===== src/rtl/prince_ti_pkg.sv =====
// rtl/prince_ti_pkg.sv - shared types and constants for the PRINCE TI round controller
// Purpose: FSM state encoding, linear-layer select codes and round bookkeeping
//          constants used by prince_ti_round_ctrl and its latency counter.
// Ports:   none (package).
package prince_ti_pkg;

  typedef enum logic [3:0] {
    ST_IDLE,
    ST_INIT,
    ST_SB,
    ST_LIN,
    ST_MSB,
    ST_MLIN,
    ST_MISB,
    ST_BLIN,
    ST_BSB,
    ST_FIN,
    ST_DONE
  } state_e;

  localparam logic [1:0] LIN_M    = 2'd0;
  localparam logic [1:0] LIN_MP   = 2'd1;
  localparam logic [1:0] LIN_MINV = 2'd2;
  localparam logic [1:0] LIN_BYP  = 2'd3;

  localparam int NUM_RC     = 12;
  localparam int FWD_ROUNDS = 5;
  localparam int RC_FIN     = 11;
  // Last backward round index; RC_FIN belongs to the final whitening step.
  localparam int BWD_LAST   = NUM_RC - 2;

  function automatic logic is_sbox(input state_e s);
    return (s == ST_SB) || (s == ST_MSB) || (s == ST_MISB) || (s == ST_BSB);
  endfunction

endpackage


===== src/rtl/prince_ti_lat_cnt.sv =====
// rtl/prince_ti_lat_cnt.sv - S-box pipeline latency counter with terminal count
// Purpose: counts the cycles of one S-box phase; wraps to 0 after LAT cycles.
// Ports:   i_clk, i_rst (sync, active-high), i_clr (force to 0), i_adv (count),
//          o_tc (current count is the last one), o_tc_nxt (next count is the last one).
module prince_ti_lat_cnt #(
  parameter int LAT = 2
) (
  input  logic i_clk,
  input  logic i_rst,
  input  logic i_clr,
  input  logic i_adv,
  output logic o_tc,
  output logic o_tc_nxt
);

  localparam int W = $clog2(LAT + 1);
  localparam logic [W-1:0] LAST = W'(LAT - 1);

  logic [W-1:0] cnt_q, cnt_d;

  always_comb begin
    cnt_d = cnt_q;
    if (i_clr) begin
      cnt_d = '0;
    end else if (i_adv) begin
      cnt_d = (cnt_q == LAST) ? '0 : cnt_q + W'(1);
    end
  end

  always_ff @(posedge i_clk) begin
    if (i_rst) cnt_q <= '0;
    else       cnt_q <= cnt_d;
  end

  assign o_tc     = (cnt_q == LAST);
  // The controller registers its outputs, so it needs to know whether the
  // cycle it is about to enter is the last S-box cycle.
  assign o_tc_nxt = (cnt_d == LAST);

endmodule


===== src/rtl/prince_ti_round_ctrl.sv =====
// rtl/prince_ti_round_ctrl.sv - sequencing FSM for the 2-share PRINCE TI core
// Purpose: walks INIT, 5 forward rounds, the middle S/M'/S^-1 layer, 5 backward
//          rounds and the final whitening, emitting registered datapath controls.
// Ports:   i_clk, i_rst (sync, active-high), i_start, i_abort;
//          o_ready, o_busy, o_done handshake; o_ld_en, o_st_en, o_sb_en, o_sb_inv,
//          o_lin_sel, o_rc_en, o_rc_idx, o_fresh_en datapath controls.
module prince_ti_round_ctrl
  import prince_ti_pkg::*;
#(
  parameter int SBOX_LAT = 2,
  parameter int RC_W     = 4
) (
  input  logic            i_clk,
  input  logic            i_rst,
  input  logic            i_start,
  input  logic            i_abort,
  output logic            o_ready,
  output logic            o_busy,
  output logic            o_ld_en,
  output logic            o_st_en,
  output logic            o_sb_en,
  output logic            o_sb_inv,
  output logic [1:0]      o_lin_sel,
  output logic            o_rc_en,
  output logic [RC_W-1:0] o_rc_idx,
  output logic            o_fresh_en,
  output logic            o_done
);

  state_e     state_q, state_d;
  logic [3:0] rnd_q, rnd_d;
  logic       in_sb, sb_tc, sb_tc_nxt, abort_now;

  logic            ready_d, busy_d, ld_en_d, st_en_d, sb_en_d, sb_inv_d;
  logic            rc_en_d, fresh_en_d, done_d;
  logic [1:0]      lin_sel_d;
  logic [RC_W-1:0] rc_idx_d;

  assign in_sb     = is_sbox(state_q);
  // Abort only matters while a run is in flight; DONE always completes.
  assign abort_now = i_abort && (state_q != ST_IDLE) && (state_q != ST_DONE);

  prince_ti_lat_cnt #(
    .LAT(SBOX_LAT)
  ) u_lat_cnt (
    .i_clk   (i_clk),
    .i_rst   (i_rst),
    .i_clr   (!in_sb || abort_now),
    .i_adv   (in_sb),
    .o_tc    (sb_tc),
    .o_tc_nxt(sb_tc_nxt)
  );

  always_comb begin
    state_d = state_q;
    rnd_d   = rnd_q;
    if (abort_now) begin
      state_d = ST_IDLE;
      rnd_d   = '0;
    end else begin
      case (state_q)
        ST_IDLE: if (i_start) begin
          state_d = ST_INIT;
          rnd_d   = 4'd1;
        end
        ST_INIT: state_d = ST_SB;
        ST_SB:   if (sb_tc) state_d = ST_LIN;
        ST_LIN: begin
          if (rnd_q == 4'(FWD_ROUNDS)) begin
            state_d = ST_MSB;
          end else begin
            rnd_d   = rnd_q + 4'd1;
            state_d = ST_SB;
          end
        end
        ST_MSB:  if (sb_tc) state_d = ST_MLIN;
        ST_MLIN: state_d = ST_MISB;
        ST_MISB: if (sb_tc) begin
          state_d = ST_BLIN;
          rnd_d   = 4'(FWD_ROUNDS + 1);
        end
        ST_BLIN: state_d = ST_BSB;
        ST_BSB:  if (sb_tc) begin
          if (rnd_q == 4'(BWD_LAST)) begin
            state_d = ST_FIN;
          end else begin
            rnd_d   = rnd_q + 4'd1;
            state_d = ST_BLIN;
          end
        end
        ST_FIN:  state_d = ST_DONE;
        ST_DONE: begin
          state_d = ST_IDLE;
          rnd_d   = '0;
        end
        default: begin
          state_d = ST_IDLE;
          rnd_d   = '0;
        end
      endcase
    end
  end

  // Outputs are decoded from the state being entered and then registered,
  // so they line up with the cycle that state occupies.
  always_comb begin
    ready_d    = 1'b0;
    busy_d     = 1'b1;
    ld_en_d    = 1'b0;
    st_en_d    = 1'b0;
    sb_en_d    = 1'b0;
    sb_inv_d   = 1'b0;
    rc_en_d    = 1'b0;
    fresh_en_d = 1'b0;
    done_d     = 1'b0;
    lin_sel_d  = LIN_BYP;
    rc_idx_d   = '0;
    case (state_d)
      ST_IDLE: begin
        ready_d = 1'b1;
        busy_d  = 1'b0;
      end
      ST_INIT: begin
        ld_en_d = 1'b1;
        st_en_d = 1'b1;
        rc_en_d = 1'b1;
      end
      ST_SB, ST_MSB: begin
        sb_en_d    = 1'b1;
        fresh_en_d = 1'b1;
        st_en_d    = sb_tc_nxt;
      end
      ST_MISB, ST_BSB: begin
        sb_en_d    = 1'b1;
        sb_inv_d   = 1'b1;
        fresh_en_d = 1'b1;
        st_en_d    = sb_tc_nxt;
      end
      ST_LIN: begin
        lin_sel_d = LIN_M;
        rc_en_d   = 1'b1;
        rc_idx_d  = RC_W'(rnd_d);
        st_en_d   = 1'b1;
      end
      ST_MLIN: begin
        lin_sel_d = LIN_MP;
        st_en_d   = 1'b1;
      end
      ST_BLIN: begin
        lin_sel_d = LIN_MINV;
        rc_en_d   = 1'b1;
        rc_idx_d  = RC_W'(rnd_d);
        st_en_d   = 1'b1;
      end
      ST_FIN: begin
        rc_en_d  = 1'b1;
        rc_idx_d = RC_W'(RC_FIN);
        st_en_d  = 1'b1;
      end
      ST_DONE: begin
        done_d = 1'b1;
        busy_d = 1'b0;
      end
      default: busy_d = 1'b0;
    endcase
  end

  always_ff @(posedge i_clk) begin
    if (i_rst) begin
      state_q    <= ST_IDLE;
      rnd_q      <= '0;
      o_ready    <= 1'b1;
      o_busy     <= 1'b0;
      o_ld_en    <= 1'b0;
      o_st_en    <= 1'b0;
      o_sb_en    <= 1'b0;
      o_sb_inv   <= 1'b0;
      o_lin_sel  <= LIN_BYP;
      o_rc_en    <= 1'b0;
      o_rc_idx   <= '0;
      o_fresh_en <= 1'b0;
      o_done     <= 1'b0;
    end else begin
      state_q    <= state_d;
      rnd_q      <= rnd_d;
      o_ready    <= ready_d;
      o_busy     <= busy_d;
      o_ld_en    <= ld_en_d;
      o_st_en    <= st_en_d;
      o_sb_en    <= sb_en_d;
      o_sb_inv   <= sb_inv_d;
      o_lin_sel  <= lin_sel_d;
      o_rc_en    <= rc_en_d;
      o_rc_idx   <= rc_idx_d;
      o_fresh_en <= fresh_en_d;
      o_done     <= done_d;
    end
  end

endmodule


===== config.mk =====
export PLATFORM = ihp-sg13g2
export DESIGN_NAME = prince_ti_round_ctrl
export DESIGN_NICKNAME = d
export VERILOG_FILES = /design/src/rtl/prince_ti_pkg.sv /design/src/rtl/prince_ti_lat_cnt.sv /design/src/rtl/prince_ti_round_ctrl.sv
export SDC_FILE = /design/constraint.sdc
export NUM_CORES = 1
export LEC_CHECK = 0
export ABC_AREA = 1
export CAP_MARGIN = 30
export CORE_UTILIZATION = 45
export CTS_CLUSTER_SIZE = 5
export DETAILED_ROUTE_END_ITERATION = 10
export DONT_BUFFER_PORTS = 1
export SLEW_MARGIN = 25
export SYNTH_ARGS = -nofsm -noshare
export SYNTH_HDL_FRONTEND = slang
export SYNTH_SLANG_ARGS = --single-unit

===== constraint.sdc =====
create_clock -name i_clk -period 1.2 [get_ports i_clk]
set_clock_uncertainty 0.1 [all_clocks]
set_input_delay 0.24 -clock i_clk [delete_from_list [all_inputs] [get_ports i_clk]]
set_output_delay 0.24 -clock i_clk [all_outputs]
set_load 0.05 [all_outputs]

Word level (Yosys, flattened, before mapping):

Index checks and enable logic that the tools add are counted.

* bits in registers: 24
* bits in latches: 0
* memory bits (writable): 0
* bits in read-only memories: 0
* output and inout port bits: 15
* word-level logic and storage cells: 85
* memories: 0

* add/subtract/negate cells: 2
* multipliers: 0
* divide/modulo/power cells: 0
* order comparisons: 0
* equality and inequality tests: 24
* shift-type cells: 0
* multiplexer cells: 29
* bitwise operators: 0
* reductions and logical operators: 17

Operators with widths (count)
* $mux W4: 13
* $pmux W4 S10: 1
* $eq A4 B3 Y1 const B: 9
* $eq A4 B4 Y1 const B: 6
* $pmux W4 S5: 1
* $eq A4 B2 Y1 const B: 4
* $reduce_or A9 Y1: 1
* $eq A4 B1 Y1 const B: 2
* $logic_not A4 Y1: 2
* $pmux W4 S2: 1
* $reduce_or A4 Y1: 2
* $mux W1: 7
* $mux W2: 3
* $pmux W2 S3: 1
* $reduce_or A6 Y1: 1
* $reduce_or A5 Y1: 1
* $add A4 B1 Y4 const B: 1
* $eq A2 B1 Y1 const B: 2
* $logic_or A1 B1 Y1: 4
* $ne A4 B4 Y1 const B: 1
* $reduce_bool A4 Y1: 1
* $reduce_or A2 Y1: 2
* $mux W3: 1
* $add A2 B1 Y2 const B: 1
* other kinds (3): 4

Depth between registers and ports, before layout:

Gate-level depths: netlist (run 1).

* depth after elaboration: 9
* mapped depth: 13
* gate-level depth less buffers: 13

Cells and area by module:

From an unflattened synthesis (run 1), not the netlist that was laid out.

* cell total of the unflattened synthesis: 187
* area total of the unflattened synthesis: 2532.9 sq um

By module, submodules not included
* prince_ti_round_ctrl: instances 1, cells each 175, area each 2349.6 sq um, seq. area each 1077.8 sq um
* prince_ti_lat_cnt: instances 1, cells each 12, area each 183.3 sq um, seq. area each 98.0 sq um

Worst setup path before layout (run 1):

No wires, ideal clock.

* kind: register -> register
* start: register state_q[1]
* end: register o_st_en
* setup time: 0.126 ns
* arrival time: 0.956 ns
* data required time: 0.974 ns
* path slack: 0.018 ns
* stages on the path, launching flop included: 12
* path buffers: 0
* clock period less this slack: 1.182 ns
* cell sequence: dfrbpq_1 nand2_1 nor2_2 inv_2 o21ai_1 nor2_2 nor2_2 nor2_2 nand2_2 nand2_2 nor3_2 nor3_2

* cells in the longest elaborated chain, start to end: 9
* elaborated cells on any way between the ends: 41
* classes of those cells: eq/ne (20); mux (10); reduce/logical (11)

RTL lines
* start, declared: RTL line prince_ti_round_ctrl.sv:30 `state_e state_q, state_d;`
* start signal, assigned: RTL line prince_ti_round_ctrl.sv:184 `state_q <= state_d;`
* branches (longest 8 deep; another with $pmux W4 S10)
* $pmux W1 S2 *: RTL line prince_ti_round_ctrl.sv:118 `case (state_d)`
* end signal, assigned: RTL line prince_ti_round_ctrl.sv:189 `o_st_en <= st_en_d;`
* end, declared: RTL line prince_ti_round_ctrl.sv:20 `output logic o_st_en,`

Every way passes the cells marked *.
A chain may end at the register's enable or synchronous reset.

Worst setup path after layout (run 1):

* start: register state_q[3]
* end: register o_busy

* cells in the longest elaborated chain, start to end: 7
* elaborated cells on any way between the ends: 32
* classes of those cells: eq/ne (19); mux (8); reduce/logical (5)

RTL lines
* branches (longest 3 deep; another with $pmux W4 S10)
* $mux W4 *: RTL line prince_ti_round_ctrl.sv:57 `if (abort_now) begin`
* $eq A4 B4 Y1 (tied with other cells): RTL line prince_ti_round_ctrl.sv:118
* $reduce_or A9 Y1 (no line) *
* $mux W1 *: RTL line prince_ti_round_ctrl.sv:118
* end signal, assigned: RTL line prince_ti_round_ctrl.sv:187 `o_busy <= busy_d;`
* end, declared: RTL line prince_ti_round_ctrl.sv:18 `output logic o_busy,`

Marks and branches as above.

==> results.cfg, run 1 <==
[layout]
area_growth_pct = 45.2
drive_gt1_share_pct = 33.7
final_cells = 315
multi_input_area_mm2 = 0.00136
fillCellCount = 271
antennaDiodeCount = 0
nets = 321
regArea_mm2 = 0.00119
stdcell_area_mm2 = 0.00376

[floorplan]
num_rows = 19
nWellTaps = 0
die_y_um = 111
fp.coreArea_mm2 = 0.00541
chipWidth_um = 111
pin_count = 19
start_util_pct = 47.9
die_area_mm2 = 0.0123

[logic_synthesis]
synth_cells = 191
synth_seq_cells = 24
synth_cell_types = 24
yosysMostFrequentCell = nor2_1
yosys.area.top_type = dfrbpq_1
ys.flop_type = dfrbpq_1
yosysSeqAreaShare_pct = 45.4
synth_top_area_share_pct = 45.4
avgSynthCellArea_um2 = 13.6
synthTopCellsByCount = 34 x nor2_1, 31 x nand2_1, 24 x dfrbpq_1
ys_top_cells_by_area = dfrbpq_1 45%, nor2_1 9.5%, nand2_1 8.7%
ys.warnings.count = 1
syn_area_mm2 = 0.00259

[run_status]
status = complete, but fails checks
violations = setup timing

[critical_path]
slowest_delay_ns = 0.21
cp_max_fo = 4
critical_path_class = reg -> reg
worstPathRequired_ns = 1.17
cp.arrival_ns = 1.33
cp-end-kind = register
timing.rr.end = o_busy
cp_num_buf_inv = 2
crit_family = simple AND/OR/NAND/NOR gates
startpoint_type = register
slowest_stage = dfrbpq_2
crit_path_frequent_cell = nand2_2
r2r_slack_ns = -0.16
r2r_start = state_q[3]
reg2regPathDepth = 12
cp.depth = 12
path_cells = nor2_2 > inv_2 > nor2_2 > buf_2 > nand2_2 > nor2b_1 > nand2_1 > nand2_2 > nand3_1 > nand2_2 > nor3_2 > nor2_1

[power]
power.leakage_nw = 125
finalPower_w = 0.00188
power_density_mw_per_mm2 = 500
max-vdd-ir-drop_v = 0.00401

[route]
routed_wl_um = 5690
via_per_inst = 5.07
via_count = 1596
ant_nets = 0
first_iter_violations = 121
drcViolationCount = 0
drtPass1Iterations = 4
post_drt_wl_per_cell_um = 18.1

[global_routing]
grt_pass1_wl_um = 8090
grt_max_degree = 9
overflow = 0
grt_usage_pct = 5.81
antenna_found_initial = 0
grt_pass1_vias = 1413

[sta]
drv_fanout = 0
period_minus_slack_ns = 1.36
rsz0062_at_grt = true
finalCritPeriodShare_pct = 113
setup_violations = 17
timing.final.ws_setup_ns = -0.157
maxSlewViolCount = 0
holdWs_ns = 0.0205
tightest_slew_ns = 0.226
fmax_ghz = 0.737
hold_viol_final = 0
max_slew_margin_pct = 91.0

[clock_tree]
cts_buffers = 5
root_buffer = buf_4
htreeDepth = 2
clock_sinks = 24
clk_latency_ns = 0.19
clk_path_buf_depth = 2
clkTransAtPathRegs_ns = 0.04
cts_tree = done

[hold_path]
min-delay-start = i_rst
hold_path_depth = 1
min_to = o_ld_en
hold_class = in -> reg

[placed_design]
dp_hpwl_um = 3940
numPortBuffers = 0
place_congestion = 0.484
placed_cell_area_mm2 = 0.00312
dp_cells = 263

[flow_run]
maxCapViolations = 0
-- power by group --
part           switching (W)  internal [W]  total, W
Clock               0.000154      0.000153  0.000307
Combinational       0.000221      0.000161  0.000382
Sequential         0.0000618       0.00113   0.00119
Total               0.000437       0.00145   0.00188
-- worst max path at each step --
stage	from	to	slack (ns)
finish	state_q[3]	o_busy	-0.16
global placement	state_q[1]	o_st_en	-0.13
floorplan	state_q[1]	o_st_en	0.02
CTS	state_q[2]	o_busy	-0.09
detailed placement	state_q[1]	o_st_en	-0.19
global route	state_q[2]	o_st_en	-0.30
-- metrics by stage --
stage	utilization [%]	setup WS [ns]	TNS (ns)
6_report	69.5	-0.157	-1.59
4_1_cts	60.5	-0.0888	-0.786
3_3_place_gp	57.6	-0.129	-0.792
3_5_place_dp	57.6	-0.189	-1.53
5_1_grt	69.5	-0.297	-3.91
2_1_floorplan	-	0.0178	0
-- worst reg2reg max path, stage by stage (launching register included) --
cell      delay (ns)
dfrbpq_2        0.21
nor2_2          0.10
inv_2           0.06
nor2_2          0.08
buf_2           0.10
nand2_2         0.05
nor2b_1         0.08
nand2_1         0.05
nand2_2         0.07
nand3_1         0.07
nand2_2         0.07
nor3_2          0.14
nor2_1          0.05
-- placed cells by master (no fill, tap or decap), types with 7 or more instances in the layout --
cell       n
dfrbpq_1  17
dfrbpq_2   7
buf_2      7
inv_1     13
buf_1     86
inv_2     16
nand2_2   28
tiehi     24
nand2_1   17
nor2_1    19
nor2_2    28
-- layer usage --
metal   part of all wire [%]  wire (um)  up-vias  GRT usage, %
Metal5                     0          0        -             0
Metal1                     -          -      834             -
Metal3                    35       2000       63          8.39
Metal2                    59       3330      699          15.8
Metal4                   6.4        365        0             0
-- sequential cells by signal, indices dropped and copies added, names as in the netlist, 2 cells and up --
signal	cells
o_rc_idx	4
o_lin_sel	2
u_lat_cnt.cnt_q	2
rnd_q	4
state_q	4
-- cell families after synthesis --
family                 count (synthesis)  synth area share, %
AO/OA/AOI/OAI                         18                 7.07
other                                  1                0.280
AND/OR/NAND/NOR                      116                 39.6
flip-flops                            24                 45.4
buffers and inverters                 32                 7.63
-- layout make-up --
class | count | share of cell area (%)
multi-input cells | 134 | 36.0
flip-flops and latches | 24 | 31.6
repair buffers | 98 | 20.6
inverters | 30 | 5.26
tie cells | 24 | 4.63
clock buffers | 5 | 1.93
-- what timing repair did --
item,CTS,global route
setup buffers,4,45
gates resized for setup,10,45
cloned,0,0
hold endpoints to repair,2,2
endpoints found under the setup margin,22,23
pin swaps,5,28
hold buffers,2,1
No activity file was read; power rests on OpenSTA's default activity.
==> run 2: changes to the inputs <==
Settings changed: BUFFER_PORTS_ARGS set to -buffer_cell sg13g2_buf_2, CORE_MARGIN set to 24, DONT_BUFFER_PORTS 1 to not set, PLACE_DENSITY set to 0.68.
==> run 2 against run 1 <==
Net effect: the flow still finishes with violations (setup timing); critical endpoint unchanged; global-route usage down 0.99 points; register-to-register slack better by 0.04 ns; combinational power up 14%; critical path type unchanged.
==> results.cfg, run 2 (synthesized netlist as in run 1, its figures left out) <==
[floorplan]
nWellTaps = 0
pin_count = 19
die_area_mm2 = 0.0153
start_util_pct = 47.6
die_y_um = 124
num_rows = 19
chipWidth_um = 124
fp.coreArea_mm2 = 0.00545

[critical_path]
worstPathRequired_ns = 1.17
r2r_start = state_q[0]
cp.arrival_ns = 1.29
reg2regPathDepth = 13
timing.rr.end = o_busy
cp-end-kind = register
startpoint_type = register
critical_path_class = reg -> reg
r2r_slack_ns = -0.12
cp_max_fo = 5

[sta]
tightest_slew_ns = 0.208
finalCritPeriodShare_pct = 110
fmax_ghz = 0.760
fin_setup_tns_ns = -0.930
setup_violations = 14
rsz0062_at_grt = true
period_minus_slack_ns = 1.32
timing.final.ws_setup_ns = -0.116
max_slew_margin_pct = 91.7
drv_fanout = 0
hold_viol_final = 0
maxSlewViolCount = 0

[clock_tree]
root_buffer = buf_4
cts_tree = done
cts_buffers = 5
clock_sinks = 24
clk_path_buf_depth = 2
htreeDepth = 2
clk_latency_ns = 0.19
clkTransAtPathRegs_ns = 0.04

[placed_design]
dp_hpwl_um = 4090
numPortBuffers = 18
place_congestion = 0.488

[run_status]
violations = setup timing
status = complete, but fails checks

[hold_path]
hold_class = in -> reg
hold_path_depth = 3
min-delay-start = i_rst
min_to = o_lin_sel[0]

[layout]
layout.cells.most_common = buf_1
drive_gt1_share_pct = 43.1
reg.largest.list = o_rc_idx: 4 flops, rnd_q: 4 flops, state_q: 4 flops
final_cell_mix = 64 x buf_1, 33 x nand2_2, 30 x nor2_2
antennaDiodeCount = 0
fillCellCount = 286
area_growth_pct = 45.4
nets = 317

[global_routing]
grt_pass1_vias = 1464
grt_usage_pct = 4.82
overflow = 0
antenna_found_initial = 0
grt_pass1_wl_um = 8350
grt_max_degree = 9

[route]
ant_nets = 0
drtPass1Iterations = 4
routed_wl_um = 5480
post_drt_wl_per_cell_um = 17.6
first_iter_violations = 74
via_per_inst = 4.89
drcViolationCount = 0
via_count = 1522

[power]
power_density_mw_per_mm2 = 500
power.leakage_nw = 125
max-vdd-ir-drop_v = 0.00599
finalPower_w = 0.00188

[flow_run]
maxCapViolations = 0
-- run 2: timing repair --
action | 4_1_cts | 5_1_grt
hold buffers | 0 | 0
pin swaps | 2 | 27
gates resized for setup | 24 | 42
endpoints found under the setup margin | 18 | 23
cloned | 0 | 0
setup buffers | 10 | 11
-- run 2: cell type report --
type | count | area, um2 | area share (%)
clock buffers | 5 | 72.6 | 1.93
inverters | 30 | 196 | 5.20
multi-input cells | 134 | 1380 | 36.7
flip-flops and latches | 24 | 1180 | 31.4
tie cells | 24 | 174 | 4.62
repair buffers | 94 | 757 | 20.1
-- run 2: metrics by stage --
step | setup slack [ns] | util (%) | cell area (um2) | hold slack, ns | cells
finish | -0.116 | 69.2 | 3770 | 0.212 | 311
global route | -0.217 | 69.2 | 3770 | 0.213 | 311
CTS | -0.0502 | 65.6 | 3570 | 0.208 | 304
detailed placement | -0.118 | 61.4 | 3340 | 0.256 | 289
global placement | -0.119 | 61.4 | 3340 | 0.253 | 289
floorplan | 0.0178 | - | 2760 | 0.183 | 214
-- run 2: how the worst max path moves through the flow --
stage	from	to	slack, ns	depth (start not counted)
finish	state_q[0]	o_busy	-0.12	13
global route	state_q[0]	o_busy	-0.22	13
CTS	state_q[0]	o_busy	-0.05	13
detailed placement	state_q[0]	o_rc_idx[2]	-0.12	11
global placement	state_q[0]	o_st_en	-0.12	10
floorplan	state_q[1]	o_st_en	0.02	11
-- run 2: per-layer routing --
layer | vias to the layer above | part of all wire (%) | global-route usage [%] | wire length, um
Metal5 | - | 0 | 0 | 0
Metal4 | 0 | 5.7 | 0 | 312
Metal3 | 48 | 36 | 6.59 | 1980
Metal2 | 649 | 58 | 13.6 | 3200
Metal1 | 825 | - | - | -
-- run 2: power by group --
part	switching [W]	internal (W)
combinational	0.000267	0.000168
sequential	0.0000142	0.00113
clock	0.000151	0.000153
total	0.000432	0.00145
-- run 2: worst max-delay path: stages, from the launching register on --
cell,delay [ns]
dfrbpq_2,0.21
buf_1,0.08
nor2_2,0.09
nand2_1,0.09
nand2_2,0.06
inv_1,0.04
nand2_2,0.04
nand2_2,0.05
nand2_2,0.07
nand2_2,0.06
nand3_1,0.05
nand2_2,0.06
nor3_2,0.13
nor2_1,0.05
==> run 3: changes to the inputs <==
Settings changed: CTS_BUF_LIST set to sg13g2_buf_8, PLACE_DENSITY 0.68 to 0.64.
==> run 3 against run 2 <==
Net effect: the run still ends with setup timing unresolved; die area stayed put; global-route usage is 0.84 points higher; fmax is 4.0% lower; largest power group unchanged; highest routed layer unchanged.
==> results.cfg, run 3 (synthesized netlist as in run 1, its figures left out) <==
[floorplan]
start_util_pct = 47.6
nWellTaps = 0
pin_count = 19
fp.coreArea_mm2 = 0.00545
chipWidth_um = 124
die_y_um = 124
die_area_mm2 = 0.0153
num_rows = 19

[critical_path]
slowest_delay_ns = 0.21
crit_family = simple AND/OR/NAND/NOR gates
worstPathRequired_ns = 1.13
crit_start = state_q[0]
cp-end-kind = register
cp.arrival_ns = 1.30
slowest_stage = dfrbpq_2
critical_path_class = reg -> reg
cp_num_buf_inv = 3
cp_max_fo = 5
startpoint_type = register
r2r_start = state_q[0]
path_cells = nor2_2 > nand2_2 > buf_1 > nand2_2 > nor2_2 > nor2b_2 > nor2_2 > buf_1 > nand3_1 > buf_1 > a21oi_2 > a21o_1

[layout]
antennaDiodeCount = 0
area_growth_pct = 52.2
layout.cells.most_common = buf_1
final_util_pct = 72.4
drive_gt1_share_pct = 40.7
reg.largest.list = o_rc_idx: 4 flops, rnd_q: 4 flops, state_q: 4 flops
final_cell_mix = 79 x buf_1, 32 x nand2_2, 29 x nor2_2, 29 x buf_2, 24 x tiehi
nets = 333

[sta]
setup_violations = 16
max_slew_margin_pct = 91.7
finalCritPeriodShare_pct = 114
fmax_ghz = 0.729
timing.final.ws_setup_ns = -0.171
period_minus_slack_ns = 1.37
drv_fanout = 0
tightest_slew_ns = 0.209
hold_viol_final = 0
rsz0062_at_grt = true
maxSlewViolCount = 0

[run_status]
violations = setup timing
status = complete, but fails checks

[global_routing]
grt_pass1_vias = 1619
grt_usage_pct = 5.66
grt_max_degree = 9
grt_pass1_wl_um = 9870
antenna_found_initial = 0
overflow = 0

[route]
post_drt_wl_per_cell_um = 19.0
wl_metal2_um = 3630
ant_nets = 0
via_per_inst = 5.00
top_layer = Metal4
dr_wl_metal4_um = 451
via_count = 1636
dr_wl_metal3_um = 2130
drtPass1Iterations = 4
first_iter_violations = 96
routed_wl_um = 6210
drcViolationCount = 0

[power]
power.leakage_nw = 118
max-vdd-ir-drop_v = 0.00819
power_density_mw_per_mm2 = 533

[clock_tree]
clk_path_buf_depth = 2
cts_buffers = 5
htreeDepth = 2
clkTransAtPathRegs_ns = 0.03
clk_latency_ns = 0.14
cts_hold_buf = 0
root_buffer = buf_8
cts_tree = done
clock_sinks = 24

[placed_design]
dp_hpwl_um = 4320
pre_cts_slack_ns = -0.164
place_congestion = 0.489
numPortBuffers = 18

[hold_path]
min-delay-start = u_lat_cnt.cnt_q[0]
hold_class = reg -> reg

[flow_run]
maxCapViolations = 0
run 3: path summary, 6_finish.rpt:
kind | to | slack, ns | depth (start not counted)
setup / recovery | o_fresh_en | -0.17 | 12
setup reg to reg | o_fresh_en | -0.17 | 12
hold reg to reg | u_lat_cnt.cnt_q[0] | 0.24 | 3
hold / removal | u_lat_cnt.cnt_q[0] | 0.24 | 3
run 3: worst register-to-register path, delay by kind of cell, from the launching register on:
kind	cells	stage delay, ns
and+or+nand+nor	7	0.52
buffers and inverters	3	0.29
AOI/OAI and AO/OA	2	0.14
DFF	1	0.21
run 3: routing by layer:
| metal | vias to the layer above | GRT usage (%) |
|---|---|---|
| Metal5 | - | 0 |
| Metal4 | 0 | 0 |
| Metal3 | 73 | 7.30 |
| Metal2 | 703 | 16.5 |
| Metal1 | 860 | - |
run 3: area by class of cell:
| class | instances | area, um2 |
|---|---|---|
| Multi-Input combinational cell | 134 | 1390 |
| Sequential cell | 24 | 1180 |
| Tie cell | 24 | 174 |
| Clock buffer | 5 | 118 |
| Inverter | 30 | 194 |
| Timing Repair Buffer | 110 | 884 |
| Fill cell | 265 | 1500 |
run 3: metrics by stage:
step                      TNS [ns]  hold slack [ns]  area, um2  power, W  cells
after detailed placement     -1.45            0.235       3310   0.00151    285
after global routing         -3.59            0.271       3940   0.00219    327
final                        -1.75            0.242       3940   0.00210    327
after global placement       -1.01            0.227       3310   0.00150    285
after floorplan                  0            0.183       2760   0.00138    214
after CTS                   -0.967            0.244       3760   0.00207    320
run 3: where the power goes:
group / internal [W] / switching (W)
clock network: 0.000307 / 0.000184
registers: 0.00113 / 0.0000151
logic: 0.000180 / 0.000282
total: 0.00162 / 0.000481
run 3: timing repair:
item | 4_1_cts | 5_1_grt
resized for setup | 32 | 33
setup buffers | 33 | 13
endpoints found under the setup margin | 15 | 23
pin swaps | 28 | 32
